## config.mk

```make
export PLATFORM = ihp-sg13g2
export DESIGN_NAME = boreal_spi_chain_gen_flat
export DESIGN_NICKNAME = d
export VERILOG_FILES = /design/src/rtl/boreal_spi_chain_gen_if.sv /design/src/rtl/boreal_spi_chain_gen.sv /design/src/flat_wrapper.sv
export SDC_FILE = /design/constraint.sdc
export NUM_CORES = 2
export LEC_CHECK = 0
export BUFFER_PORTS_ARGS = -buffer_cell sg13g2_buf_4
export CAP_MARGIN = 10
export CELL_PAD_IN_SITES_DETAIL_PLACEMENT = 1
export CELL_PAD_IN_SITES_GLOBAL_PLACEMENT = 1
export CORE_MARGIN = 24
export CORE_UTILIZATION = 40
export DETAILED_ROUTE_END_ITERATION = 16
export PLACE_DENSITY = 0.75
export SYNTH_ARGS = -nofsm -noshare
export SYNTH_HDL_FRONTEND = slang
export SYNTH_SLANG_ARGS = --single-unit
```

## constraint.sdc

```tcl
create_clock -name clk -period 3.1 [get_ports clk]
set_input_delay 0.465 -clock clk [delete_from_list [all_inputs] [get_ports clk]]
set_output_delay 0.465 -clock clk [all_outputs]
set_load 0.03 [all_outputs]
```

## src/rtl/boreal_spi_chain_gen_if.sv

```systemverilog
// SPI/DRDY pin bundle between the frame reader (master) and the ADS1299 chain (slave).
interface boreal_spi_chain_gen_if;
    logic sclk;
    logic cs_n;
    logic mosi;
    logic miso;
    logic drdy_n;

    modport master (output sclk, output cs_n, output mosi, input miso, input drdy_n);
    modport slave  (input sclk, input cs_n, input mosi, output miso, output drdy_n);
endinterface

```

## src/rtl/boreal_spi_chain_gen.sv

```systemverilog
// ADS1299 daisy-chain frame reader: one full chain frame per DRDY falling edge, with per-device
// status checks, overrun detection and an enable gate.
module boreal_spi_chain_gen #(
    parameter int          N_DEV       = 4,
    parameter int          N_CH        = 8,
    parameter int          SAMPLE_BITS = 24,
    parameter int          STATUS_BITS = 24,
    parameter int          CLK_DIV     = 2,
    parameter int          CS_SETUP    = 4,
    parameter int          CS_HOLD     = 4,
    parameter logic [15:0] TXN_INIT    = 16'h0000,
    localparam int         DEV_BITS    = STATUS_BITS + N_CH * SAMPLE_BITS,
    localparam int         FRAME_BITS  = N_DEV * DEV_BITS
) (
    input  logic                      clk,
    input  logic                      rst_n,
    input  logic                      enable,
    input  logic                      clr_err,
    boreal_spi_chain_gen_if.master    spi,
    output logic [FRAME_BITS-1:0]     data_out,
    output logic                      data_valid,
    output logic [N_DEV-1:0]          status_ok,
    output logic                      overrun,
    output logic [15:0]               overrun_count,
    output logic [15:0]               txn_count,
    output logic [2:0]                state_dbg
);
    localparam int CNT_MAX = (CLK_DIV > CS_SETUP)
                             ? ((CLK_DIV > CS_HOLD) ? CLK_DIV : CS_HOLD)
                             : ((CS_SETUP > CS_HOLD) ? CS_SETUP : CS_HOLD);
    localparam int CNT_W = $clog2(CNT_MAX + 1);
    localparam int BIT_W = $clog2(FRAME_BITS + 1);
    localparam logic [CNT_W-1:0] DIV_LAST = CNT_W'(CLK_DIV - 1);
    localparam logic [CNT_W-1:0] SU_LAST  = CNT_W'(CS_SETUP - 1);
    localparam logic [CNT_W-1:0] HD_LAST  = CNT_W'(CS_HOLD - 1);
    localparam logic [BIT_W-1:0] BIT_LAST = BIT_W'(FRAME_BITS - 1);

    typedef enum logic [2:0] {
        IDLE  = 3'd0,
        CS_SU = 3'd1,
        SHIFT = 3'd2,
        CS_HD = 3'd3,
        DONE  = 3'd4
    } state_t;

    state_t                state, state_next;
    logic                  drdy_s1, drdy_s2, drdy_prev;
    logic                  drdy_fall;
    logic [CNT_W-1:0]      cnt, cnt_last;
    logic                  cnt_hit;
    logic [BIT_W-1:0]      bit_cnt;
    logic [FRAME_BITS-1:0] shift_reg;
    logic                  sclk_q, cs_n_q;
    logic                  start, sclk_fall, last_bit, frame_end, ovr_evt;
    logic [N_DEV-1:0]      status_new;

    assign spi.sclk  = sclk_q;
    assign spi.cs_n  = cs_n_q;
    assign spi.mosi  = 1'b0;
    assign state_dbg = state;

    // drdy_n is asynchronous to clk; only the synchronized copy feeds the edge detector.
    always_ff @(posedge clk or negedge rst_n) begin
        if (!rst_n) begin
            drdy_s1   <= 1'b1;
            drdy_s2   <= 1'b1;
            drdy_prev <= 1'b1;
        end else begin
            drdy_s1   <= spi.drdy_n;
            drdy_s2   <= drdy_s1;
            drdy_prev <= drdy_s2;
        end
    end

    assign drdy_fall = drdy_prev & ~drdy_s2;

    always_comb begin
        cnt_last = DIV_LAST;
        case (state)
            CS_SU:   cnt_last = SU_LAST;
            CS_HD:   cnt_last = HD_LAST;
            default: cnt_last = DIV_LAST;
        endcase
        cnt_hit   = (cnt == cnt_last);
        start     = (state == IDLE) && drdy_fall && enable;
        sclk_fall = (state == SHIFT) && cnt_hit && sclk_q;
        last_bit  = sclk_fall && (bit_cnt == BIT_LAST);
        frame_end = (state == CS_HD) && cnt_hit;
        ovr_evt   = drdy_fall && (state != IDLE);

        state_next = state;
        case (state)
            IDLE:    if (start)     state_next = CS_SU;
            CS_SU:   if (cnt_hit)   state_next = SHIFT;
            SHIFT:   if (last_bit)  state_next = CS_HD;
            CS_HD:   if (frame_end) state_next = DONE;
            DONE:                   state_next = IDLE;
            default:                state_next = IDLE;
        endcase
    end

    always_comb begin
        status_new = '0;
        for (int d = 0; d < N_DEV; d++) begin
            status_new[d] = (shift_reg[FRAME_BITS-1-d*DEV_BITS -: 4] == 4'hC);
        end
    end

    always_ff @(posedge clk or negedge rst_n) begin
        if (!rst_n) begin
            state <= IDLE;
        end else begin
            state <= state_next;
        end
    end

    always_ff @(posedge clk or negedge rst_n) begin
        if (!rst_n) begin
            cnt       <= '0;
            bit_cnt   <= '0;
            shift_reg <= '0;
            sclk_q    <= 1'b0;
            cs_n_q    <= 1'b1;
        end else begin
            case (state)
                IDLE: begin
                    cnt <= '0;
                    if (start) cs_n_q <= 1'b0;
                end
                CS_SU: begin
                    if (cnt_hit) begin
                        cnt     <= '0;
                        bit_cnt <= '0;
                        sclk_q  <= 1'b1;
                    end else begin
                        cnt <= cnt + 1'b1;
                    end
                end
                SHIFT: begin
                    if (cnt_hit) begin
                        cnt    <= '0;
                        sclk_q <= ~sclk_q;
                        // CPHA=1: capture in the cycle sclk is driven low.
                        if (sclk_q) begin
                            shift_reg <= {shift_reg[FRAME_BITS-2:0], spi.miso};
                            bit_cnt   <= bit_cnt + 1'b1;
                        end
                    end else begin
                        cnt <= cnt + 1'b1;
                    end
                end
                CS_HD: begin
                    if (cnt_hit) begin
                        cnt    <= '0;
                        cs_n_q <= 1'b1;
                    end else begin
                        cnt <= cnt + 1'b1;
                    end
                end
                default: cnt <= '0;
            endcase
        end
    end

    // Results publish on entry to DONE so data_valid is high exactly during that state.
    always_ff @(posedge clk or negedge rst_n) begin
        if (!rst_n) begin
            data_out   <= '0;
            data_valid <= 1'b0;
            status_ok  <= '0;
            txn_count  <= TXN_INIT;
        end else begin
            data_valid <= frame_end;
            if (frame_end) begin
                data_out  <= shift_reg;
                status_ok <= status_new;
                txn_count <= txn_count + 16'd1;
            end
        end
    end

    always_ff @(posedge clk or negedge rst_n) begin
        if (!rst_n) begin
            overrun       <= 1'b0;
            overrun_count <= '0;
        end else begin
            if (ovr_evt) begin
                overrun <= 1'b1;
                if (overrun_count != 16'hFFFF) overrun_count <= overrun_count + 16'd1;
            end else if (clr_err) begin
                overrun <= 1'b0;
            end
        end
    end
endmodule

```

## src/flat_wrapper.sv

```systemverilog
// flat-port wrapper written by rule: the top's interface ports become plain ports
module boreal_spi_chain_gen_flat 
#(
    parameter int          N_DEV       = 4,
    parameter int          N_CH        = 8,
    parameter int          SAMPLE_BITS = 24,
    parameter int          STATUS_BITS = 24,
    parameter int          CLK_DIV     = 2,
    parameter int          CS_SETUP    = 4,
    parameter int          CS_HOLD     = 4,
    parameter logic [15:0] TXN_INIT    = 16'h0000,
    localparam int         DEV_BITS    = STATUS_BITS + N_CH * SAMPLE_BITS,
    localparam int         FRAME_BITS  = N_DEV * DEV_BITS
)
  (clk, rst_n, enable, clr_err, data_out, data_valid, status_ok, overrun, overrun_count, txn_count, state_dbg, spi_sclk, spi_cs_n, spi_mosi, spi_miso, spi_drdy_n);
  boreal_spi_chain_gen_if spi_i ();
  input  logic clk;
  input  logic rst_n;
  input  logic enable;
  input  logic clr_err;
  output logic [FRAME_BITS-1:0] data_out;
  output logic data_valid;
  output logic [N_DEV-1:0] status_ok;
  output logic overrun;
  output logic [15:0] overrun_count;
  output logic [15:0] txn_count;
  output logic [2:0] state_dbg;
  output wire logic [$bits(spi_i.sclk)-1:0] spi_sclk;
  output wire logic [$bits(spi_i.cs_n)-1:0] spi_cs_n;
  output wire logic [$bits(spi_i.mosi)-1:0] spi_mosi;
  input wire logic [$bits(spi_i.miso)-1:0] spi_miso;
  input wire logic [$bits(spi_i.drdy_n)-1:0] spi_drdy_n;
  assign spi_sclk = spi_i.sclk;
  assign spi_cs_n = spi_i.cs_n;
  assign spi_mosi = spi_i.mosi;
  assign spi_i.miso = spi_miso;
  assign spi_i.drdy_n = spi_drdy_n;
  boreal_spi_chain_gen #(.N_DEV(N_DEV), .N_CH(N_CH), .SAMPLE_BITS(SAMPLE_BITS), .STATUS_BITS(STATUS_BITS), .CLK_DIV(CLK_DIV), .CS_SETUP(CS_SETUP), .CS_HOLD(CS_HOLD), .TXN_INIT(TXN_INIT)) u_core (.clk(clk), .rst_n(rst_n), .enable(enable), .clr_err(clr_err), .spi(spi_i), .data_out(data_out), .data_valid(data_valid), .status_ok(status_ok), .overrun(overrun), .overrun_count(overrun_count), .txn_count(txn_count), .state_dbg(state_dbg));
endmodule
```

; ---- Yosys cells after proc, flatten, opt, wreduce, memory -nomap -nowiden
; Cells that the tools add are included.
[totals]
regBits = 1787
output_inout_bits = 908
wordCells = 78
[classes]
addsub = 4
eq_ne = 17
mux = 19
n_bitwise = 3
n_reduce_logical = 20
[ops]
columns = operator, count
row1 = "16-bit by 1-bit adder with 16-bit output, second input constant", 2
row2 = 10-bit two-way mux, 3
row3 = 10-bit case mux with 2 select lines, 1
row4 = 3-bit two-way mux, 6
row5 = "4-bit equality test, second input constant", 4
row6 = "16-bit != test, second input constant", 1
row7 = "2-bit by 1-bit != test with 1-bit output, second input constant", 7
row8 = 3-bit case mux with 4 select lines, 1
row9 = "10-bit by 1-bit adder with 10-bit output, second input constant", 1
row10 = "10-bit equality test, second input constant", 1
row11 = 3-bit AND reduction, 3
row12 = 4-bit AND reduction, 2
row13 = 1-bit logical AND, 7
row14 = "3-bit by 2-bit equality test with 1-bit output, second input constant", 2
row15 = 2-bit nonzero test, 3
row16 = 1-bit two-way mux, 5
row17 = 1-bit case mux with 2 select lines, 2
row18 = "3-bit by 1-bit adder with 3-bit output, second input constant", 1
row19 = "3-bit by 1-bit equality test with 1-bit output, second input constant", 1
row20 = 3-bit by 2-bit equality test with 1-bit output, 1
row21 = 3-bit zero test, 1
row22 = 3-bit nonzero test, 1
row23 = 3-bit OR reduction, 1
row24 = 2-bit two-way mux, 1
row25 = 4 further kinds, 5

; ---- Longest topological paths before layout
[depth]
word_depth = 9
mapped_depth = 11

; ---- Worst setup path before layout
; No wires, ideal clock.
[synth_path]
kind = reg2reg
start = reg u_core.state[2] (netlist: u_core.state_dbg[2])
end = reg u_core.shift_reg[212]
setup_time_ns = 0.122
arrival_ns = 1.269
t_required_ns = 2.978
path_slack_ns = 1.709
path_stages_with_launch = 11
path_cell_list = dfrbpq_1 buf_8 nand2b_2 or2_1 buf_2 nor3_2 buf_2 buf_8 buf_16 buf_16 mux2_1
[synth_via]
elab_chain_cells = 5
word_cells_on_any_way = 7
classes_between = eq/ne: 4 / mux: 1 / reduce/logical: 2
[synth_lines]
columns = item, line
row1 = from (decl), boreal_spi_chain_gen.sv:46  ; state_t state, state_next;
row2 = from (signal assigned), boreal_spi_chain_gen.sv:113  ; state <= state_next;
row3 = 3-bit by 1-bit equality test with 1-bit output or 3-bit by 2-bit equality test with 1-bit output (tied branches), boreal_spi_chain_gen.sv:79  ; case (state)
row4 = 2-bit OR reduction (no line), -
row5 = 2-bit two-way mux, boreal_spi_chain_gen.sv:79
row6 = 3-bit by 2-bit equality test with 1-bit output, boreal_spi_chain_gen.sv:84  ; cnt_hit = (cnt == cnt_last);
row7 = 3-bit AND reduction (no line) *, -
row8 = to (signal assigned), boreal_spi_chain_gen.sv:145  ; shift_reg <= {shift_reg[FRAME_BITS-2:0], spi.miso};
row9 = to (decl), boreal_spi_chain_gen.sv:52  ; logic [FRAME_BITS-1:0] shift_reg;
; Every way passes the cells marked *; elsewhere a longest branch is shown, timed or not.
; A chain may end at the register's enable or synchronous reset.

; ---- Final worst setup path
[layout_path]
start = reg u_core.state[2] (netlist: u_core.state_dbg[2])
end = reg u_core.data_out[97]
[layout_via]
elab_chain_cells = 5
word_cells_on_any_way = 6
classes_between = eq/ne: 3 / mux: 1 / reduce/logical: 2
[layout_lines]
columns = item, line
row1 = 3-bit by 1-bit equality test with 1-bit output or 3-bit by 2-bit equality test with 1-bit output (tied branches), "boreal_spi_chain_gen.sv:79, boreal_spi_chain_gen.sv:88"
row2 = 2-bit OR reduction (no line), -
row3 = 2-bit two-way mux, boreal_spi_chain_gen.sv:79
row4 = 3-bit by 2-bit equality test with 1-bit output, boreal_spi_chain_gen.sv:84
row5 = 1-bit logical AND *, boreal_spi_chain_gen.sv:88  ; frame_end = (state == CS_HD) && cnt_hit;
row6 = to (signal assigned), boreal_spi_chain_gen.sv:175  ; data_out <= shift_reg;
row7 = to (decl), boreal_spi_chain_gen.sv:20  ; output logic [FRAME_BITS-1:0] data_out,
; Marked as above.

==> flow_metrics.env <==
export IMPL_synth_common_cells="dfrbpq_1 (1787), mux2_1 (1731), buf_4 (69), buf_8 (63), buf_16 (56)"
export IMPL_start_kind="register"
export IMPL_syn_avg_cell_area_um2=31.81
export IMPL_synth_cell_types=36
export IMPL_final_util_pct=48.17
export IMPL_slew_violations=0
export IMPL_drive_above_1_share_pct=22.79
export IMPL_numCtsBuffers=273
export IMPL_grt_pass1_wl_um=367200
export IMPL_drtIter0Drc=1653
export IMPL_p_int_uw=45870
export IMPL_synth_most_common_cell="dfrbpq_1"
export IMPL_synth_top_area_share_pct=69.17
export IMPL_overflow=0
export IMPL_grt_pass1_vias=41870
export IMPL_wl_metal3_um=116700
export IMPL_p_sw_uw=8214
export IMPL_clkTransAtPathRegs_ps=20
export IMPL_ir_drop_v=0.008123
export IMPL_hp_class="in -> reg"
export IMPL_place_congestion=0.5848
export IMPL_hpwl_um=200300
export IMPL_track_usage_pct=8.587
export IMPL_finClkSkew_ps=18.88
export IMPL_cts_repair_resized=0
export IMPL_pwr_share_clk_pct=36.0
export IMPL_htree_levels=5
export IMPL_nWellTaps=0
export IMPL_metal4WireLength_um=2130
export IMPL_failed_checks="max-fanout violations"
export IMPL_core_um2=314500
export IMPL_maxSlewHeadroom_pct=85.34
export IMPL_switching_share_pct=15.19
export IMPL_rsz0062_at_grt="false"
export IMPL_drv_fanout=1
export IMPL_worstPathRequired_ps=3420
export IMPL_yosysWarningCount=1
export IMPL_vias=36770
export IMPL_wl_metal2_um=135600
export IMPL_portBuffers=912
export IMPL_maxCapViolCount=0
export IMPL_dr_pass1_iters=4
export IMPL_clockBufferDepth=4
export IMPL_die_y_um=610.5
export IMPL_status="complete, but fails checks"
export IMPL_drtAntennaViolNets=0
export IMPL_num_antenna_cells=0
export IMPL_worstRegToRegCells=9
export IMPL_start_util_pct=40.25
export IMPL_ys_flop_type="dfrbpq_1"
export IMPL_synth_top_area_cell="dfrbpq_1"
export IMPL_hold_viol=0
export IMPL_synth_area_leaders="dfrbpq_1 (69%), mux2_1 (25%), buf_16 (2.0%), buf_8 (1.2%), buf_4 (0.79%)"
export IMPL_synth_seq_cells=1787
export IMPL_worstMarginPinSlew_ps=367.7
export IMPL_final_cells=5537
export IMPL_antenna_found_initial=2
export IMPL_critPathMaxFanout=8
export IMPL_arrival_ps=2460
export IMPL_clock_fmax_mhz=467.2
export IMPL_finalSetupViolCount=0
export IMPL_cts_setup_buffers=0
export IMPL_die_area_um2=372700
export IMPL_clock_root_buffer="buf_16"
export IMPL_period_share_pct=69.05
export IMPL_dp_cells=5263
export IMPL_tns_ps=0
export IMPL_synth_cell_area_um2=126600
export IMPL_cts_hold_buffers=0
export IMPL_nets=5544
export IMPL_clk_latency_ps=450
export IMPL_seqPwrFrac_pct=58.2
export IMPL_wl_per_cell_um=45.95
export IMPL_p_per_area_nw_per_um2=357.1
export IMPL_top_level_ports=914
export IMPL_fp_dieW_um=610.5
export IMPL_postSynthCellCount=3979
export IMPL_power_leakage_uw=11.10
export IMPL_comb_power_share_pct=5.8
export IMPL_worstSetupEndpointType="register"
export IMPL_cts_tree="built"
export IMPL_cts_sinks=1787
export IMPL_vias_per_cell=6.640
export IMPL_seq_area_frac_synth_pct=69.17
export IMPL_drc=0
export IMPL_grt_max_degree=17
export IMPL_syn_nets=3985
export IMPL_period_needed_ps=2141
export IMPL_fp_row_count=148
export IMPL_whs_path_depth=2
export IMPL_drt_wl_total_um=254400
export IMPL_area_delta_synth_final_pct=19.68
export IMPL_critPathKind="reg -> reg"
-- cells by family after synthesis --
logic type	Yosys count	share of synthesized area, %
AOI/OAI and AO/OA	47	0.3426
other	1	0.005734
DFF	1787	69.17
xor gates and xnor gates	22	0.2523
and+or+nand+nor	126	0.9633
buffers and inverters	264	4.441
muxes	1732	24.83
-- power groups by stage --
stage | logic [uW] | registers [uW] | clock network [uW]
floorplan | 2850 | 31800 | 0
detailed placement | 3130 | 31700 | 0
finish | 3120 | 31500 | 19500
global route | 3310 | 31500 | 20500
CTS | 3150 | 31500 | 19700
global placement | 3070 | 31700 | 0
-- metrics by stage --
step                      hold WS [ps]  setup slack [ps]  instance area (um2)  power, uW
after floorplan                  183.6              1709               126600      34640
after global placement           186.4             974.3               139100      34800
after detailed placement         188.5             907.6               139100      34860
after CTS                        8.048             877.6               151500      54280
after global routing             2.267             723.5               151500      55270
final                            174.0             959.4               151500      54090
-- metal layers --
metal | up-vias | share of wire (%) | global-route usage [%]
Metal3 | 189 | 46 | 14.32
Metal5 | - | 0.0024 | 0
Metal4 | 2 | 0.84 | 0.1244
Metal2 | 17830 | 53 | 20.45
Metal1 | 18750 | - | -
-- placed cells by master, fill, tap and decap left out, types with 2 or more instances in the layout --
cell type / Yosys / routed
buf_4: 69 / 917
nor2b_1: 3 / 3
a21o_1: 2 / 2
a21oi_1: 16 / 16
inv_1: 16 / 16
nand2b_2: 2 / 2
dfrbpq_1: 1787 / 1787
nand4_1: 14 / 14
nor2_1: 24 / 24
or2_1: 5 / 5
nand3_1: 15 / 15
nor3_1: 6 / 6
nand2_1: 20 / 20
mux2_1: 1731 / 1731
xor2_1: 5 / 5
buf_1: 21 / 555
or3_1: 3 / 3
buf_8: 63 / 7
buf_2: 39 / 52
nor4_2: 2 / 2
nor4_1: 3 / 3
and2_1: 10 / 10
nor3_2: 3 / 3
and3_1: 7 / 7
nand2b_1: 3 / 3
o21ai_1: 29 / 29
xnor2_1: 17 / 17
buf_16: 56 / 275
-- path summary, 6_finish.rpt --
| path | startpoint | to | slack, ps |
|---|---|---|---|
| worst max register to register | u_core.state_dbg[2]$_DFFE_PN0P_ | u_core.data_out[97]$_DFFE_PN0P_ | 960 |
| min in group asynchronous | rst_n | u_core.data_out[496]$_DFFE_PN0P_ | 420 |
| worst max-delay path | u_core.state_dbg[2]$_DFFE_PN0P_ | u_core.data_out[97]$_DFFE_PN0P_ | 960 |
| max in group asynchronous | rst_n | u_core.shift_reg[536]$_DFFE_PN0P_ | 1710 |
| worst min register to register | u_core.drdy_s1$_DFF_PN1_ | u_core.drdy_s2$_DFF_PN1_ | 190 |
| worst min-delay path | clr_err | u_core.overrun$_DFFE_PN0P_ | 170 |
-- final cells by class --
cell class | count | area (um2)
multi-input cells | 1927 | 33400
repair buffers | 1532 | 18020
clock buffers | 274 | 12430
tie cells | 1 | 7.258
inverters | 16 | 87.09
flip-flops and latches | 1787 | 87540
fillers | 17580 | 163000
-- worst max-delay path: stages, from the launching register on --
cell      delay [ps]
dfrbpq_1         200
buf_1            150
nand2b_2         170
nor3_1           250
buf_4            220
buf_2            160
buf_1            220
buf_2            210
buf_1            230
mux2_1           210
Power figures use the tool's default switching activity.
